===== src/rtl/div_pkg.sv =====
// Shared definitions for the signed sequential divider.
//   DEF_WIDTH    default operand width (dividend is twice this)
//   DEF_CNT_W    iteration counter width for the default width
//   div_state_e  controller state encoding
package div_pkg;

   localparam int DEF_WIDTH = 8;
   localparam int DEF_CNT_W = $clog2(DEF_WIDTH);

   typedef enum logic [1:0] {
      IDLE    = 2'd0,
      ITER    = 2'd1,
      CORRECT = 2'd2,
      DONE    = 2'd3
   } div_state_e;

endpackage


===== src/rtl/booth_companion_divider_if.sv =====
// Operand/result bundle of the divider.
//   start, dividend_in, divisor_in     : requester -> divider
//   busy, done, quotient_out,
//   remainder_out, div_by_zero,
//   overflow                           : divider -> requester
// Handshake: start is sampled on a rising edge only while busy=0; that
// edge captures the operands. busy stays high from the next cycle up to
// and including the single done cycle; start seen while busy=1 is
// dropped. Results and flags are valid while done=1 and hold afterwards.
interface booth_companion_divider_if #(
   parameter int WIDTH = 8
);

   logic                   start;
   logic [2*WIDTH-1:0]     dividend_in;
   logic [WIDTH-1:0]       divisor_in;
   logic                   busy;
   logic                   done;
   logic [WIDTH-1:0]       quotient_out;
   logic [WIDTH-1:0]       remainder_out;
   logic                   div_by_zero;
   logic                   overflow;

   modport master (
      output start, dividend_in, divisor_in,
      input  busy, done, quotient_out, remainder_out, div_by_zero, overflow
   );

   modport slave (
      input  start, dividend_in, divisor_in,
      output busy, done, quotient_out, remainder_out, div_by_zero, overflow
   );

endinterface


===== src/rtl/nrd_step.sv =====
// One radix-2 non-restoring division iteration on magnitudes.
//   r_in  : partial remainder, WIDTH+1 bits, two's complement
//   q_in  : dividend low bits / developing quotient
//   d_in  : divisor magnitude
//   r_out : partial remainder after shift and add/subtract
//   q_out : quotient register shifted with the new quotient bit
module nrd_step #(
   parameter int WIDTH = 8
) (
   input  logic [WIDTH:0]   r_in,
   input  logic [WIDTH-1:0] q_in,
   input  logic [WIDTH-1:0] d_in,
   output logic [WIDTH:0]   r_out,
   output logic [WIDTH-1:0] q_out
);

   logic [WIDTH:0] r_shift;
   logic [WIDTH:0] d_ext;
   logic [WIDTH:0] r_new;

   always_comb begin
      // |R| never exceeds the divisor, so dropping R's top bit while
      // shifting keeps 2R+bit exact in WIDTH+1 bits.
      r_shift = {r_in[WIDTH-1:0], q_in[WIDTH-1]};
      d_ext   = {1'b0, d_in};
      if (r_in[WIDTH] == 1'b0) begin
         r_new = r_shift - d_ext;
      end else begin
         r_new = r_shift + d_ext;
      end
      r_out = r_new;
      q_out = {q_in[WIDTH-2:0], ~r_new[WIDTH]};
   end

endmodule


===== src/rtl/booth_companion_divider.sv =====
// Signed 2W/W sequential divider, one quotient bit per clock.
//   clk, rst   : clock, asynchronous active-high reset
//   bus        : start/busy/done operand and result bundle (slave side)
//   state_dbg  : current controller state
// Quotient truncates toward zero; remainder takes the dividend's sign.
// Divide-by-zero and unrepresentable quotients finish with zeroed results
// and the matching flag set.
module booth_companion_divider
   import div_pkg::*;
#(
   parameter int WIDTH = DEF_WIDTH
) (
   input  logic                     clk,
   input  logic                     rst,
   booth_companion_divider_if.slave bus,
   output div_state_e               state_dbg
);

   localparam int CNT_W = $clog2(WIDTH);
   localparam logic [WIDTH-1:0] POS_MAX = {1'b0, {(WIDTH-1){1'b1}}};
   localparam logic [WIDTH-1:0] NEG_MAX = {1'b1, {(WIDTH-1){1'b0}}};

   div_state_e         state_q, state_d;
   logic [WIDTH:0]     r_q, r_d;
   logic [WIDTH-1:0]   q_q, q_d;
   logic [WIDTH-1:0]   d_q, d_d;
   logic               q_sign_q, q_sign_d;
   logic               r_sign_q, r_sign_d;
   logic [CNT_W-1:0]   count_q, count_d;
   logic [WIDTH-1:0]   quot_q, quot_d;
   logic [WIDTH-1:0]   rem_q, rem_d;
   logic               dbz_q, dbz_d;
   logic               ovf_q, ovf_d;

   logic [2*WIDTH-1:0] dvd_mag;
   logic [WIDTH-1:0]   dvs_mag;
   logic [WIDTH:0]     step_r;
   logic [WIDTH-1:0]   step_q;
   logic [WIDTH-1:0]   rem_mag;
   logic               q_range_err;

   nrd_step #(.WIDTH(WIDTH)) u_step (
      .r_in  (r_q),
      .q_in  (q_q),
      .d_in  (d_q),
      .r_out (step_r),
      .q_out (step_q)
   );

   always_comb begin
      state_d  = state_q;
      r_d      = r_q;
      q_d      = q_q;
      d_d      = d_q;
      q_sign_d = q_sign_q;
      r_sign_d = r_sign_q;
      count_d  = count_q;
      quot_d   = quot_q;
      rem_d    = rem_q;
      dbz_d    = dbz_q;
      ovf_d    = ovf_q;

      // Negation taken as unsigned 0-x: the most negative value maps to
      // its exact magnitude (e.g. 0x8000 -> 32768).
      dvd_mag = bus.dividend_in[2*WIDTH-1] ? ({(2*WIDTH){1'b0}} - bus.dividend_in)
                                           : bus.dividend_in;
      dvs_mag = bus.divisor_in[WIDTH-1] ? ({WIDTH{1'b0}} - bus.divisor_in)
                                        : bus.divisor_in;

      // Final restore step folded into WIDTH bits; the true remainder
      // lies in [0, |divisor|) so the carry out is irrelevant.
      rem_mag = r_q[WIDTH] ? (r_q[WIDTH-1:0] + d_q) : r_q[WIDTH-1:0];
      q_range_err = q_sign_q ? (q_q > NEG_MAX) : (q_q > POS_MAX);

      unique case (state_q)
         IDLE: begin
            if (bus.start) begin
               q_sign_d = bus.dividend_in[2*WIDTH-1] ^ bus.divisor_in[WIDTH-1];
               r_sign_d = bus.dividend_in[2*WIDTH-1];
               d_d      = dvs_mag;
               r_d      = {1'b0, dvd_mag[2*WIDTH-1:WIDTH]};
               q_d      = dvd_mag[WIDTH-1:0];
               count_d  = '0;
               dbz_d    = 1'b0;
               ovf_d    = 1'b0;
               if (bus.divisor_in == '0) begin
                  dbz_d   = 1'b1;
                  quot_d  = '0;
                  rem_d   = '0;
                  state_d = DONE;
               end else if (dvd_mag[2*WIDTH-1:WIDTH] >= dvs_mag) begin
                  // Quotient magnitude would need more than WIDTH bits.
                  ovf_d   = 1'b1;
                  quot_d  = '0;
                  rem_d   = '0;
                  state_d = DONE;
               end else begin
                  state_d = ITER;
               end
            end
         end
         ITER: begin
            r_d     = step_r;
            q_d     = step_q;
            count_d = count_q + CNT_W'(1);
            if (count_q == CNT_W'(WIDTH-1)) begin
               state_d = CORRECT;
            end
         end
         CORRECT: begin
            r_d = {1'b0, rem_mag};
            if (q_range_err) begin
               ovf_d  = 1'b1;
               quot_d = '0;
               rem_d  = '0;
            end else begin
               quot_d = q_sign_q ? ({WIDTH{1'b0}} - q_q) : q_q;
               rem_d  = r_sign_q ? ({WIDTH{1'b0}} - rem_mag) : rem_mag;
            end
            state_d = DONE;
         end
         DONE: begin
            state_d = IDLE;
         end
         default: begin
            state_d = IDLE;
         end
      endcase
   end

   always_ff @(posedge clk or posedge rst) begin
      if (rst) begin
         state_q  <= IDLE;
         r_q      <= '0;
         q_q      <= '0;
         d_q      <= '0;
         q_sign_q <= 1'b0;
         r_sign_q <= 1'b0;
         count_q  <= '0;
         quot_q   <= '0;
         rem_q    <= '0;
         dbz_q    <= 1'b0;
         ovf_q    <= 1'b0;
      end else begin
         state_q  <= state_d;
         r_q      <= r_d;
         q_q      <= q_d;
         d_q      <= d_d;
         q_sign_q <= q_sign_d;
         r_sign_q <= r_sign_d;
         count_q  <= count_d;
         quot_q   <= quot_d;
         rem_q    <= rem_d;
         dbz_q    <= dbz_d;
         ovf_q    <= ovf_d;
      end
   end

   assign bus.busy          = (state_q != IDLE);
   assign bus.done          = (state_q == DONE);
   assign bus.quotient_out  = quot_q;
   assign bus.remainder_out = rem_q;
   assign bus.div_by_zero   = dbz_q;
   assign bus.overflow      = ovf_q;
   assign state_dbg         = state_q;

endmodule

===== src/flat_wrapper.sv =====
// flat-port wrapper written by rule: the top's interface ports become plain ports
module booth_companion_divider_flat import div_pkg::*;
#(
   parameter int WIDTH = DEF_WIDTH
)
  (clk, rst, state_dbg, bus_start, bus_dividend_in, bus_divisor_in, bus_busy, bus_done, bus_quotient_out, bus_remainder_out, bus_div_by_zero, bus_overflow);
  booth_companion_divider_if #(.WIDTH(WIDTH)) bus_i ();
  input  logic clk;
  input  logic rst;
  output div_state_e state_dbg;
  input wire logic [$bits(bus_i.start)-1:0] bus_start;
  input wire logic [$bits(bus_i.dividend_in)-1:0] bus_dividend_in;
  input wire logic [$bits(bus_i.divisor_in)-1:0] bus_divisor_in;
  output wire logic [$bits(bus_i.busy)-1:0] bus_busy;
  output wire logic [$bits(bus_i.done)-1:0] bus_done;
  output wire logic [$bits(bus_i.quotient_out)-1:0] bus_quotient_out;
  output wire logic [$bits(bus_i.remainder_out)-1:0] bus_remainder_out;
  output wire logic [$bits(bus_i.div_by_zero)-1:0] bus_div_by_zero;
  output wire logic [$bits(bus_i.overflow)-1:0] bus_overflow;
  assign bus_i.start = bus_start;
  assign bus_i.dividend_in = bus_dividend_in;
  assign bus_i.divisor_in = bus_divisor_in;
  assign bus_busy = bus_i.busy;
  assign bus_done = bus_i.done;
  assign bus_quotient_out = bus_i.quotient_out;
  assign bus_remainder_out = bus_i.remainder_out;
  assign bus_div_by_zero = bus_i.div_by_zero;
  assign bus_overflow = bus_i.overflow;
  booth_companion_divider #(.WIDTH(WIDTH)) u_core (.clk(clk), .rst(rst), .bus(bus_i), .state_dbg(state_dbg));
endmodule

===== config.mk =====
export PLATFORM = asap7
export DESIGN_NAME = booth_companion_divider_flat
export DESIGN_NICKNAME = d
export VERILOG_FILES = /design/src/rtl/div_pkg.sv /design/src/rtl/booth_companion_divider_if.sv /design/src/rtl/nrd_step.sv /design/src/rtl/booth_companion_divider.sv /design/src/flat_wrapper.sv
export SDC_FILE = /design/constraint.sdc
export NUM_CORES = 1
export LEC_CHECK = 0
export ABC_AREA = 1
export ABC_CLOCK_PERIOD_IN_PS = 376
export BUFFER_PORTS_ARGS = -buffer_cell BUFx2_ASAP7_75t_R
export CORE_MARGIN = 0.75
export CORE_UTILIZATION = 38
export CORNER = BC
export CTS_BUF_LIST = BUFx4_ASAP7_75t_R
export CTS_CLUSTER_SIZE = 20
export DETAILED_ROUTE_END_ITERATION = 6
export HOLD_SLACK_MARGIN = 2.0
export PLACE_DENSITY = 0.6
export SLEW_MARGIN = 40
export SYNTH_ARGS = -nofsm -noshare
export SYNTH_HDL_FRONTEND = slang
export SYNTH_HIERARCHICAL = 1
export SYNTH_MINIMUM_KEEP_SIZE = 0
export SYNTH_SLANG_ARGS = --single-unit

===== constraint.sdc =====
# times in ps, capacitances in fF
create_clock -name clk -period 376 [get_ports clk]
set_clock_uncertainty 20 [all_clocks]
set_input_delay 75.2 -clock clk [delete_from_list [all_inputs] [get_ports clk]]
set_output_delay 75.2 -clock clk [all_outputs]
set_load 1 [all_outputs]

-- Yosys cells after proc, flatten, opt, wreduce, memory -nomap -nowiden
Cells that the tools add are included.
- eq/ne operators: 8
- order comparisons: 3
- reductions and logical operators: 12
- multiplexer cells: 31
- bitwise gates (word level): 2
- add/sub/neg operators: 8
- operators with widths (operator ; count):
    $mux 8 ; 10
    $pmux 8 s2 ; 3
    $pmux 9 s3 ; 1
    $sub 1x8->8 const A ; 3
    $mux 9 ; 2
    $mux 16 ; 1
    $sub 1x16->16 const A ; 1
    $add 9x8->9 ; 1
    $sub 9x8->9 ; 1
    $add 8x8->8 ; 1
    $ge 8x8->1 ; 1
    $gt 8x7->1 const B ; 1
    $gt 8x8->1 const B ; 1
    $logic_not 8->1 ; 1
    $mux 2 ; 4
    $pmux 2 s4 ; 1
    $reduce_and 2->1 ; 4
    $mux 1 ; 6
    $pmux 3 s2 ; 1
    $reduce_and 3->1 ; 2
    $reduce_bool 2->1 ; 3
    $eq 2x2->1 const B ; 2
    $ne 2x1->1 const B ; 2
    $add 3x1->3 const B ; 1
    10 further kinds ; 10
- register bits after elaboration: 50

-- Logic depth before layout (Yosys ltp)
Gate-level depths: netlist of the first run.
- word-level depth: 7
- gate-level depth with buffers: 18
- mapped depth without buffers: 16

-- By module
Netlist of the first run, hierarchy kept.
- modules (own cells, without submodules) (module ; instances ; cells each ; area an instance (um^2)):
    booth_companion_divider ; 1 ; 488 ; 60.667
    nrd_step ; 1 ; 124 ; 13.166

-- Worst setup path before layout of the first run
Ideal clock, no wire load.
- path kind: reg2reg
- from: register u_core.r_q[8]
- to: register u_core.r_q[7]
- path slack: 6.4 ps
- data arrival time: 334.9 ps
- library setup time: 14.7 ps
- required time: 341.3 ps
- clock period less this slack: 369.6 ps
- stages on the path, launching flop included: 19
- cells stage by stage: DFFASRHQNx1 BUFx2 INVx1 BUFx6f INVx3 OAI21x1 AOI21x1 AO21x1 FAx1 INVx1 FAx1 INVx1 NAND2x2 INVx2 NOR2x1 OAI21x1 NAND2x2 AO221x1 OA22x2
- cells in the longest elaborated chain, start to end: 2
- ends and longest elaborated chain (element ; line ; source):
    start: declaration ; booth_companion_divider.sv:24 ; logic [WIDTH:0] r_q, r_d;
    start signal: assignment ; booth_companion_divider.sv:146 ; r_q <= r_d;
    $mux 9 ; nrd_step.sv:26 ; if (r_in[WIDTH] == 1'b0) begin
    net u_core.step_r[7] ; booth_companion_divider.sv:37 ; logic [WIDTH:0] step_r;
    $pmux 9 s3 ; booth_companion_divider.sv:75 ; unique case (state_q)
The timed path passes the listed nets, and every way through them passes these cells.
A chain may end at the register's enable or synchronous reset.

-- Worst setup path in the final report of the first run
- from: register u_core.d_q[1]
- to: register u_core.rem_q[7] (netlist: u_core/bus.remainder_out[7])
- cells in the longest elaborated chain, start to end: 6
- ends and longest elaborated chain (element ; line ; source):
    start: declaration ; booth_companion_divider.sv:26 ; logic [WIDTH-1:0] d_q, d_d;
    start signal: assignment ; booth_companion_divider.sv:136 ; d_q <= '0;
    start signal: assignment ; booth_companion_divider.sv:148 ; d_q <= d_d;
    $add 8x8->8 * ; booth_companion_divider.sv:72 ; rem_mag = r_q[WIDTH] ? (r_q[WIDTH-1:0] + d_q) : r_q[WIDTH-1:0];
    $mux 8 * ; booth_companion_divider.sv:72 ;
    $sub 1x8->8 ; booth_companion_divider.sv:118 ; rem_d = r_sign_q ? ({WIDTH{1'b0}} - rem_mag) : rem_mag;
    $mux 8 * ; booth_companion_divider.sv:118 ;
    $mux 8 * ; booth_companion_divider.sv:112 ; if (q_range_err) begin
    $pmux 8 s2 * ; booth_companion_divider.sv:75 ;
    end signal: assignment ; booth_companion_divider.sv:153 ; rem_q <= rem_d;
    end: declaration ; booth_companion_divider.sv:31 ; logic [WIDTH-1:0] rem_q, rem_d;
Every way passes the cells marked *; elsewhere a longest branch is shown, timed or not.

==> impl_metrics.xml, run 1 <==
<?xml version="1.0" encoding="UTF-8"?>
<metrics>
  <group name="route">
    <metric name="wl_m3" unit="um">719</metric>
    <metric name="detailedRoute.firstIterationViolations" unit="">92</metric>
    <metric name="routedLengthm2" unit="um">579</metric>
    <metric name="antenna_left" unit="">0</metric>
    <metric name="drt_pass1_iterations" unit="">4</metric>
    <metric name="drc" unit="">0</metric>
    <metric name="detail_route.vias_per_cell" unit="">6.40</metric>
    <metric name="detail_route.wirelength" unit="mm">1.43</metric>
    <metric name="num_vias" unit="">5123</metric>
    <metric name="detailroute.wirelength.m4" unit="um">95</metric>
    <metric name="topRoutingLayerUsed" unit="">M5</metric>
    <metric name="wl_per_cell" unit="um">1.78</metric>
  </group>
  <group name="worst_hold_path">
    <metric name="hold_path_stages" unit="">1</metric>
    <metric name="hold_path_class" unit="">flip-flop to flip-flop</metric>
  </group>
  <group name="yosys">
    <metric name="synth_area_per_cell" unit="sq um">0.121</metric>
    <metric name="netlist-cell-type-count" unit="">39</metric>
    <metric name="post-synth-top-area-fraction" unit="%">25.7</metric>
    <metric name="synth-seq-cells" unit="">50</metric>
    <metric name="synth.top_cells.by_area" unit="">DFFASRHQNx1 26%, NOR2x1 8.6%, OAI21x1 8.5%</metric>
    <metric name="ys.warnings.count" unit="">34</metric>
    <metric name="synthDominantAreaCellType" unit="">DFFASRHQNx1</metric>
    <metric name="yosysSeqAreaShare" unit="%">25.7</metric>
    <metric name="synth.cell_area" unit="sq um">73.8</metric>
    <metric name="synthCells" unit="">612</metric>
  </group>
  <group name="worst_setup_path">
    <metric name="worstSetupEndpointType" unit="">flip-flop</metric>
    <metric name="worst-r2r-cell-count" unit="">14</metric>
    <metric name="rrSetupSlack" unit="ps">27</metric>
    <metric name="required" unit="ps">389</metric>
    <metric name="worst-path-max-fanout" unit="">6</metric>
    <metric name="start_kind" unit="">flip-flop</metric>
    <metric name="timing_worst_setup_path_type" unit="">flip-flop to flip-flop</metric>
    <metric name="cp_data_arrival_time" unit="ps">362</metric>
  </group>
  <group name="clock_tree">
    <metric name="post_cts_resize_count" unit="">0</metric>
    <metric name="clk_pin_slew_worst_paths" unit="ps">23</metric>
    <metric name="cts_setup_buffers" unit="">0</metric>
    <metric name="clock-sinks" unit="">50</metric>
    <metric name="tritoncts" unit="">built</metric>
    <metric name="ctsHoldBuffers" unit="">0</metric>
    <metric name="clk-insertion-delay-late" unit="ps">46</metric>
    <metric name="cts_htree_levels" unit="">2</metric>
    <metric name="tritoncts.num_buffers" unit="">5</metric>
    <metric name="clock_tree_root_driver_cell" unit="">BUFx4</metric>
    <metric name="clock_tree.buffer_depth" unit="">2</metric>
  </group>
  <group name="sta">
    <metric name="maxSlewHeadroom" unit="%">51.2</metric>
    <metric name="setup_tns" unit="ps">0</metric>
    <metric name="fmax" unit="GHz">2.87</metric>
    <metric name="post-route-worst-setup-slack" unit="ps">27.1</metric>
    <metric name="period_share" unit="%">92.8</metric>
    <metric name="grt_setup_unrepaired" unit="">no</metric>
    <metric name="period_needed" unit="ps">349</metric>
    <metric name="final_hold_viol_count" unit="">0</metric>
    <metric name="actual_transition_at_the_worst_max_transition_pin" unit="ps">156</metric>
    <metric name="setup_viol" unit="">0</metric>
    <metric name="slew_viol_final" unit="">0</metric>
  </group>
  <group name="finish">
    <metric name="antenna_cells_inserted" unit="">0</metric>
    <metric name="post_route_cells_drive_above_1_share" unit="%">22.0</metric>
    <metric name="syn2layout_area_growth" unit="%">10.6</metric>
    <metric name="mostFrequentLayoutCell" unit="">INVx1</metric>
    <metric name="final_net_count" unit="">730</metric>
    <metric name="layout.cells.most_common_list" unit="">114 x INVx1, 73 x NOR2x1, 55 x NAND2x1, 54 x OAI21x1</metric>
    <metric name="final_cell_area" unit="sq um">81.7</metric>
    <metric name="fillCellCount" unit="">1009</metric>
  </group>
  <group name="die">
    <metric name="boundaryPins" unit="">49</metric>
    <metric name="die_y" unit="um">15.4</metric>
    <metric name="num_rows" unit="">51</metric>
    <metric name="initial_utilization" unit="%">38.5</metric>
    <metric name="floorplan.core_area" unit="sq um">192</metric>
    <metric name="die_width" unit="um">15.4</metric>
    <metric name="fp.dieArea" unit="sq um">238</metric>
  </group>
  <group name="grt">
    <metric name="grt_first_pass_wirelength" unit="mm">2.34</metric>
    <metric name="grt.total_usage" unit="%">7.50</metric>
    <metric name="globalRoute.totalOverflow" unit="">0</metric>
    <metric name="grt_max_degree" unit="">51</metric>
    <metric name="grt_pass1_vias" unit="">4900</metric>
  </group>
  <group name="place">
    <metric name="dp_hpwl" unit="mm">1.20</metric>
    <metric name="gp_congestion" unit="">0.611</metric>
    <metric name="place_worst_setup_slack" unit="ps">32.8</metric>
    <metric name="placedInstanceArea" unit="sq um">80.6</metric>
    <metric name="placement.io_buffers" unit="">48</metric>
  </group>
  <group name="power">
    <metric name="vdd.ir_drop.worst" unit="V">0.00601</metric>
    <metric name="power_per_cell_area" unit="mW/mm^2">27100</metric>
    <metric name="power_leakage" unit="nW">41.2</metric>
  </group>
  <group name="flow_run">
    <metric name="reported_max_cap_violation_count" unit="">0</metric>
  </group>
  <group name="run_status">
    <metric name="run_status" unit="">finished clean</metric>
  </group>
</metrics>
-- sequential cells by signal, summed over array words and instances, names as in the netlist --
register                  cells
u_core/r_sign_q               1
u_core/q_sign_q               1
u_core/count_q                3
u_core/q_q                    8
u_core/bus.quotient_out       8
u_core/r_q                    9
u_core/bus.div_by_zero        1
u_core/state_dbg              2
u_core/bus.remainder_out      8
u_core/d_q                    8
u_core/bus.overflow           1
-- layer usage --
| layer | up-vias | track usage [%] |
|---|---|---|
| M3 | 215 | 15.7 |
| M4 | 36 | 1.47 |
| M6 | 0 | 0 |
| M5 | 0 | 1.72 |
| M1 | 2052 | - |
| M7 | - | 0 |
| M2 | 2820 | 17.3 |
-- final timing paths --
path | from | to
min in group asynchronous | rst | u_core/bus.quotient_out[3]$_DFFE_PP0P_
hold reg to reg | u_core/bus.remainder_out[4]$_DFFE_PP0P_ | u_core/bus.remainder_out[4]$_DFFE_PP0P_
setup / recovery | u_core/d_q[1]$_DFFE_PP0P_ | u_core/bus.remainder_out[7]$_DFFE_PP0P_
setup reg to reg | u_core/d_q[1]$_DFFE_PP0P_ | u_core/bus.remainder_out[7]$_DFFE_PP0P_
max in group asynchronous | rst | u_core/d_q[5]$_DFFE_PP0P_
hold / removal | u_core/bus.remainder_out[4]$_DFFE_PP0P_ | u_core/bus.remainder_out[4]$_DFFE_PP0P_
-- where the power goes --
part / total (mW) / leakage, nW / switching, mW / internal (mW)
clock network: 0.118 / 0.659 / 0.0778 / 0.0402
registers: 0.445 / 5.61 / 0.115 / 0.330
logic: 1.65 / 34.9 / 0.886 / 0.762
total: 2.21 / 41.2 / 1.08 / 1.13
-- cells in the mapped netlist (all sizes together) --
cell         n
BUF         25
INV        117
AO32         6
AND2        11
OAI21       54
FA           5
NAND2       62
OA22         3
AO31         2
OR4          1
NOR2        79
OA21        17
AO21        47
AOI211       1
TIEHI        1
OA211        1
NAND3       12
OAI22        1
AOI22        1
XOR2        36
MAJ          1
NOR3         7
AND3        12
DFFASRHQN   50
AO221        6
XNOR2        8
OR2          2
AO22         9
AOI21       35
-- critical path, stage by stage, from the launching register on --
cell	delay (ps)
DFFASRHQNx1	47
INVx1	33
FAx1	37
AOI21x1	15
OA21x2	20
INVx1	9
FAx1	44
NOR2x1	10
AO21x1	16
AO31x2	20
AOI21x1	13
OAI21x1	16
OR2x2	17
NAND2x1	6
NAND2x1	9
-- logic make-up after synthesis --
logic type      synth area share [%]
simple gates                    25.0
compound gates                  27.7
buf+inv                         10.3
flops                           25.7
xor+xnor                        9.68
fa+ha+maj                       1.56
other cells                   0.0592
-- per-stage QoR --
stage	hold WS (ps)	cells	utilization (%)	total power [mW]
floorplan	16.9	661	-	1.95
global placement	18.1	793	42.0	2.09
detailed placement	18.3	793	42.0	2.10
CTS	18.8	801	42.6	2.22
global route	19.6	801	42.6	2.31
finish	18.4	801	42.6	2.21
-- area by class of cell --
cell class | instances | area, sq um | area share (%)
multi-input cells | 419 | 47.2 | 57.8
flip-flops and latches | 50 | 19.0 | 23.2
clock inverters | 3 | 0.554 | 0.678
clock buffers | 5 | 0.510 | 0.625
tie cells | 50 | 2.19 | 2.68
well taps | 102 | 2.97 | 3.64
inverters | 117 | 5.21 | 6.37
repair buffers | 55 | 4.11 | 5.03
(Power assumes the default switching activity.)
==> inputs of run 2 (changes only) <==
- SYNTH_HIERARCHICAL: 1 -> unset
- SYNTH_MINIMUM_KEEP_SIZE: 0 -> unset
==> run 2 against run 1 <==
Against the previous run: clock power barely moved; via count decreased by 9.0%; clock-buffer cell count unchanged.
==> impl_metrics.xml, run 2 <==
<?xml version="1.0" encoding="UTF-8"?>
<metrics>
  <group name="worst_setup_path">
    <metric name="rrSetupSlack" unit="ps">46</metric>
    <metric name="start_kind" unit="">flip-flop</metric>
    <metric name="required" unit="ps">389</metric>
    <metric name="worst-r2r-cell-count" unit="">15</metric>
    <metric name="worst-path-max-fanout" unit="">2</metric>
    <metric name="cp_data_arrival_time" unit="ps">342</metric>
    <metric name="reg_to_reg_critical_path_endpoint" unit="">u_core.q_q[0]$_DFFE_PP0P_</metric>
    <metric name="worstSetupEndpointType" unit="">flip-flop</metric>
    <metric name="rr_startpoint" unit="">u_core.d_q[1]$_DFFE_PP0P_</metric>
    <metric name="timing_worst_setup_path_type" unit="">flip-flop to flip-flop</metric>
  </group>
  <group name="finish">
    <metric name="layout.cells.most_common_list" unit="">86 x INVx1, 66 x NOR2x1, 56 x OAI21x1, 53 x AO21x1</metric>
    <metric name="syn2layout_area_growth" unit="%">12.6</metric>
    <metric name="post_route_cells_drive_above_1_share" unit="%">25.2</metric>
    <metric name="total_area_of_multi_input_combinational_cells" unit="sq um">42.5</metric>
    <metric name="fillCellCount" unit="">940</metric>
    <metric name="mostFrequentLayoutCell" unit="">INVx1</metric>
    <metric name="antenna_cells_inserted" unit="">0</metric>
    <metric name="final_cell_area" unit="sq um">75.7</metric>
    <metric name="largest-register" unit="">u_core.r_q</metric>
    <metric name="final_net_count" unit="">671</metric>
    <metric name="area_taken_by_flip_flops_and_latches" unit="sq um">19.0</metric>
    <metric name="largest_register_ffs" unit="">9</metric>
  </group>
  <group name="power">
    <metric name="power_per_cell_area" unit="mW/mm^2">26500</metric>
    <metric name="netSwitchingPower" unit="mW">0.986</metric>
    <metric name="internal_power_of_the_cells" unit="mW">1.02</metric>
    <metric name="comb_power_share" unit="%">72.2</metric>
    <metric name="vdd.ir_drop.worst" unit="V">0.00474</metric>
    <metric name="seq_power_share" unit="%">22.0</metric>
    <metric name="share_clk_of_total_power" unit="%">5.8</metric>
    <metric name="post-layout-total-power" unit="mW">2.01</metric>
    <metric name="power.switching_fraction" unit="%">49.1</metric>
    <metric name="power_leakage" unit="nW">39.3</metric>
  </group>
  <group name="sta">
    <metric name="hold_slack" unit="ps">18.5</metric>
    <metric name="period_needed" unit="ps">330</metric>
    <metric name="maxSlewHeadroom" unit="%">62.6</metric>
    <metric name="slew_viol_final" unit="">0</metric>
    <metric name="fmax" unit="GHz">3.03</metric>
    <metric name="actual_transition_at_the_worst_max_transition_pin" unit="ps">120</metric>
    <metric name="setup_viol" unit="">0</metric>
    <metric name="setup_tns" unit="ps">0</metric>
    <metric name="final_hold_viol_count" unit="">0</metric>
    <metric name="period_share" unit="%">87.7</metric>
    <metric name="grt_setup_unrepaired" unit="">no</metric>
  </group>
  <group name="flow_run">
    <metric name="reported_max_cap_violation_count" unit="">0</metric>
  </group>
  <group name="worst_hold_path">
    <metric name="hold_path_class" unit="">flip-flop to flip-flop</metric>
    <metric name="hold_path_stages" unit="">1</metric>
    <metric name="timing.hold.worst_endpoint" unit="">u_core.bus.remainder_out[2]$_DFFE_PP0P_</metric>
    <metric name="worst_hold_startpoint" unit="">u_core.bus.remainder_out[2]$_DFFE_PP0P_</metric>
  </group>
  <group name="place">
    <metric name="placedInstanceArea" unit="sq um">74.7</metric>
    <metric name="gp_congestion" unit="">0.567</metric>
    <metric name="dp_hpwl" unit="mm">1.08</metric>
    <metric name="placement.io_buffers" unit="">48</metric>
  </group>
  <group name="die">
    <metric name="die_width" unit="um">14.8</metric>
    <metric name="floorplan.core_area" unit="sq um">176</metric>
    <metric name="initial_utilization" unit="%">38.3</metric>
    <metric name="num_rows" unit="">49</metric>
    <metric name="boundaryPins" unit="">49</metric>
    <metric name="fp.dieArea" unit="sq um">219</metric>
    <metric name="die_y" unit="um">14.8</metric>
  </group>
  <group name="clock_tree">
    <metric name="post_cts_resize_count" unit="">0</metric>
    <metric name="clk_pin_slew_worst_paths" unit="ps">24</metric>
    <metric name="clk-insertion-delay-late" unit="ps">45</metric>
    <metric name="cts_setup_buffers" unit="">0</metric>
    <metric name="tritoncts" unit="">built</metric>
    <metric name="ctsHoldBuffers" unit="">0</metric>
    <metric name="tritoncts.num_buffers" unit="">5</metric>
    <metric name="clock-sinks" unit="">50</metric>
    <metric name="clock_tree.buffer_depth" unit="">2</metric>
    <metric name="clock_tree_root_driver_cell" unit="">BUFx4</metric>
    <metric name="cts_htree_levels" unit="">2</metric>
  </group>
  <group name="grt">
    <metric name="grt_max_degree" unit="">51</metric>
    <metric name="grt_pass1_vias" unit="">4375</metric>
    <metric name="globalRoute.totalOverflow" unit="">0</metric>
    <metric name="grt.total_usage" unit="%">7.41</metric>
    <metric name="grt_first_pass_wirelength" unit="mm">2.07</metric>
  </group>
  <group name="yosys">
    <metric name="netlist-cell-type-count" unit="">41</metric>
    <metric name="synth.cell_area" unit="sq um">67.3</metric>
    <metric name="synth-seq-cells" unit="">50</metric>
    <metric name="synthTopCellsByCount" unit="">86 x INVx1, 66 x NOR2x1, 56 x OAI21x1, 53 x AO21x1, 50 x DFFASRHQNx1</metric>
    <metric name="synthCells" unit="">547</metric>
    <metric name="synth.top_cells.by_area" unit="">DFFASRHQNx1 28%, OAI21x1 9.7%, NOR2x1 8.6%</metric>
    <metric name="dominantRegCellSynth" unit="">DFFASRHQNx1</metric>
    <metric name="post-synth-top-area-fraction" unit="%">28.2</metric>
    <metric name="ys.warnings.count" unit="">1</metric>
    <metric name="synth_area_per_cell" unit="sq um">0.123</metric>
    <metric name="synth_async_sr_flop_share" unit="%">100</metric>
    <metric name="synth.most_common_cell" unit="">INVx1</metric>
    <metric name="yosysSeqAreaShare" unit="%">28.2</metric>
    <metric name="synthDominantAreaCellType" unit="">DFFASRHQNx1</metric>
  </group>
  <group name="route">
    <metric name="routedLengthm2" unit="um">511</metric>
    <metric name="drt_pass1_iterations" unit="">4</metric>
    <metric name="wl_per_cell" unit="um">1.72</metric>
    <metric name="detailedRoute.firstIterationViolations" unit="">120</metric>
    <metric name="detailroute.wirelength.m4" unit="um">101</metric>
    <metric name="wl_m3" unit="um">634</metric>
    <metric name="drc" unit="">0</metric>
    <metric name="antenna_left" unit="">0</metric>
    <metric name="detail_route.vias_per_cell" unit="">6.32</metric>
    <metric name="num_vias" unit="">4663</metric>
    <metric name="detail_route.wirelength" unit="mm">1.27</metric>
  </group>
  <group name="run_status">
    <metric name="run_status" unit="">finished clean</metric>
  </group>
</metrics>
run 2: cell type report:
cell class	count	share of cell area [%]
Sequential cell	50	25.0
Clock inverter	3	0.731
Multi-Input combinational cell	387	56.1
Clock buffer	5	0.674
Tie cell	50	2.89
Tap cell	98	3.77
Timing Repair Buffer	56	5.54
Inverter	89	5.24
run 2: power by group through the flow:
stage / Clock [mW] / Combinational, mW / Sequential [mW]
2_1_floorplan: 0 / 1.36 / 0.395
3_3_place_gp: 0 / 1.44 / 0.447
3_5_place_dp: 0 / 1.45 / 0.449
4_1_cts: 0.119 / 1.46 / 0.443
5_1_grt: 0.125 / 1.52 / 0.451
6_report: 0.117 / 1.45 / 0.442
run 2: layer usage:
layer  GRT usage [%]  part of all wire (%)
M2              17.9                    40
M3              15.4                    50
M4              1.28                   8.0
M5              1.12                   1.5
M6                 0                     0
M7                 0                     0
run 2: worst max path at each step:
stage / slack, ps / startpoint / end
floorplan: 21 / u_core.r_q[8]$_DFFE_PP0P_ / u_core.q_q[0]$_DFFE_PP0P_
global placement: 48 / bus_dividend_in[15] / u_core.bus.quotient_out[4]$_DFFE_PP0P_
detailed placement: 44 / bus_dividend_in[15] / u_core.bus.quotient_out[4]$_DFFE_PP0P_
CTS: 48 / u_core.d_q[1]$_DFFE_PP0P_ / u_core.q_q[0]$_DFFE_PP0P_
global route: 36 / u_core.r_q[8]$_DFFE_PP0P_ / u_core.q_q[0]$_DFFE_PP0P_
finish: 46 / u_core.d_q[1]$_DFFE_PP0P_ / u_core.q_q[0]$_DFFE_PP0P_
run 2: logic make-up after synthesis:
logic type,share of synthesized area [%]
buffers and inverters,8.54
xor gates and xnor gates,9.60
DFF,28.2
adders and majority gates,1.71
other,0.0650
AOI/OAI and AO/OA,27.2
and+or+nand+nor,24.6
run 2: through the flow:
stage / std cells / worst slack [ps] / util (%)
final: 738 / 46.2 / 43.1
after global routing: 738 / 36.3 / 43.1
after CTS: 738 / 47.8 / 43.1
after detailed placement: 730 / 43.9 / 42.5
after global placement: 730 / 47.5 / 42.5
after floorplan: 596 / 21.2 / -
run 2: worst max-delay path, cell delays in order, from the launching register on:
cell and delay [ps]:
DFFASRHQNx1 45, AND2x2 20, NOR2x1 11, OA21x2 15
AO21x1 20, FAx1 24, FAx1 30, FAx1 23
INVx1 14, NAND3x1 19, AOI21x1 13, NAND2x1 13
AOI21x1 11, OAI21x1 14, NOR2x1 14, OAI21x1 11
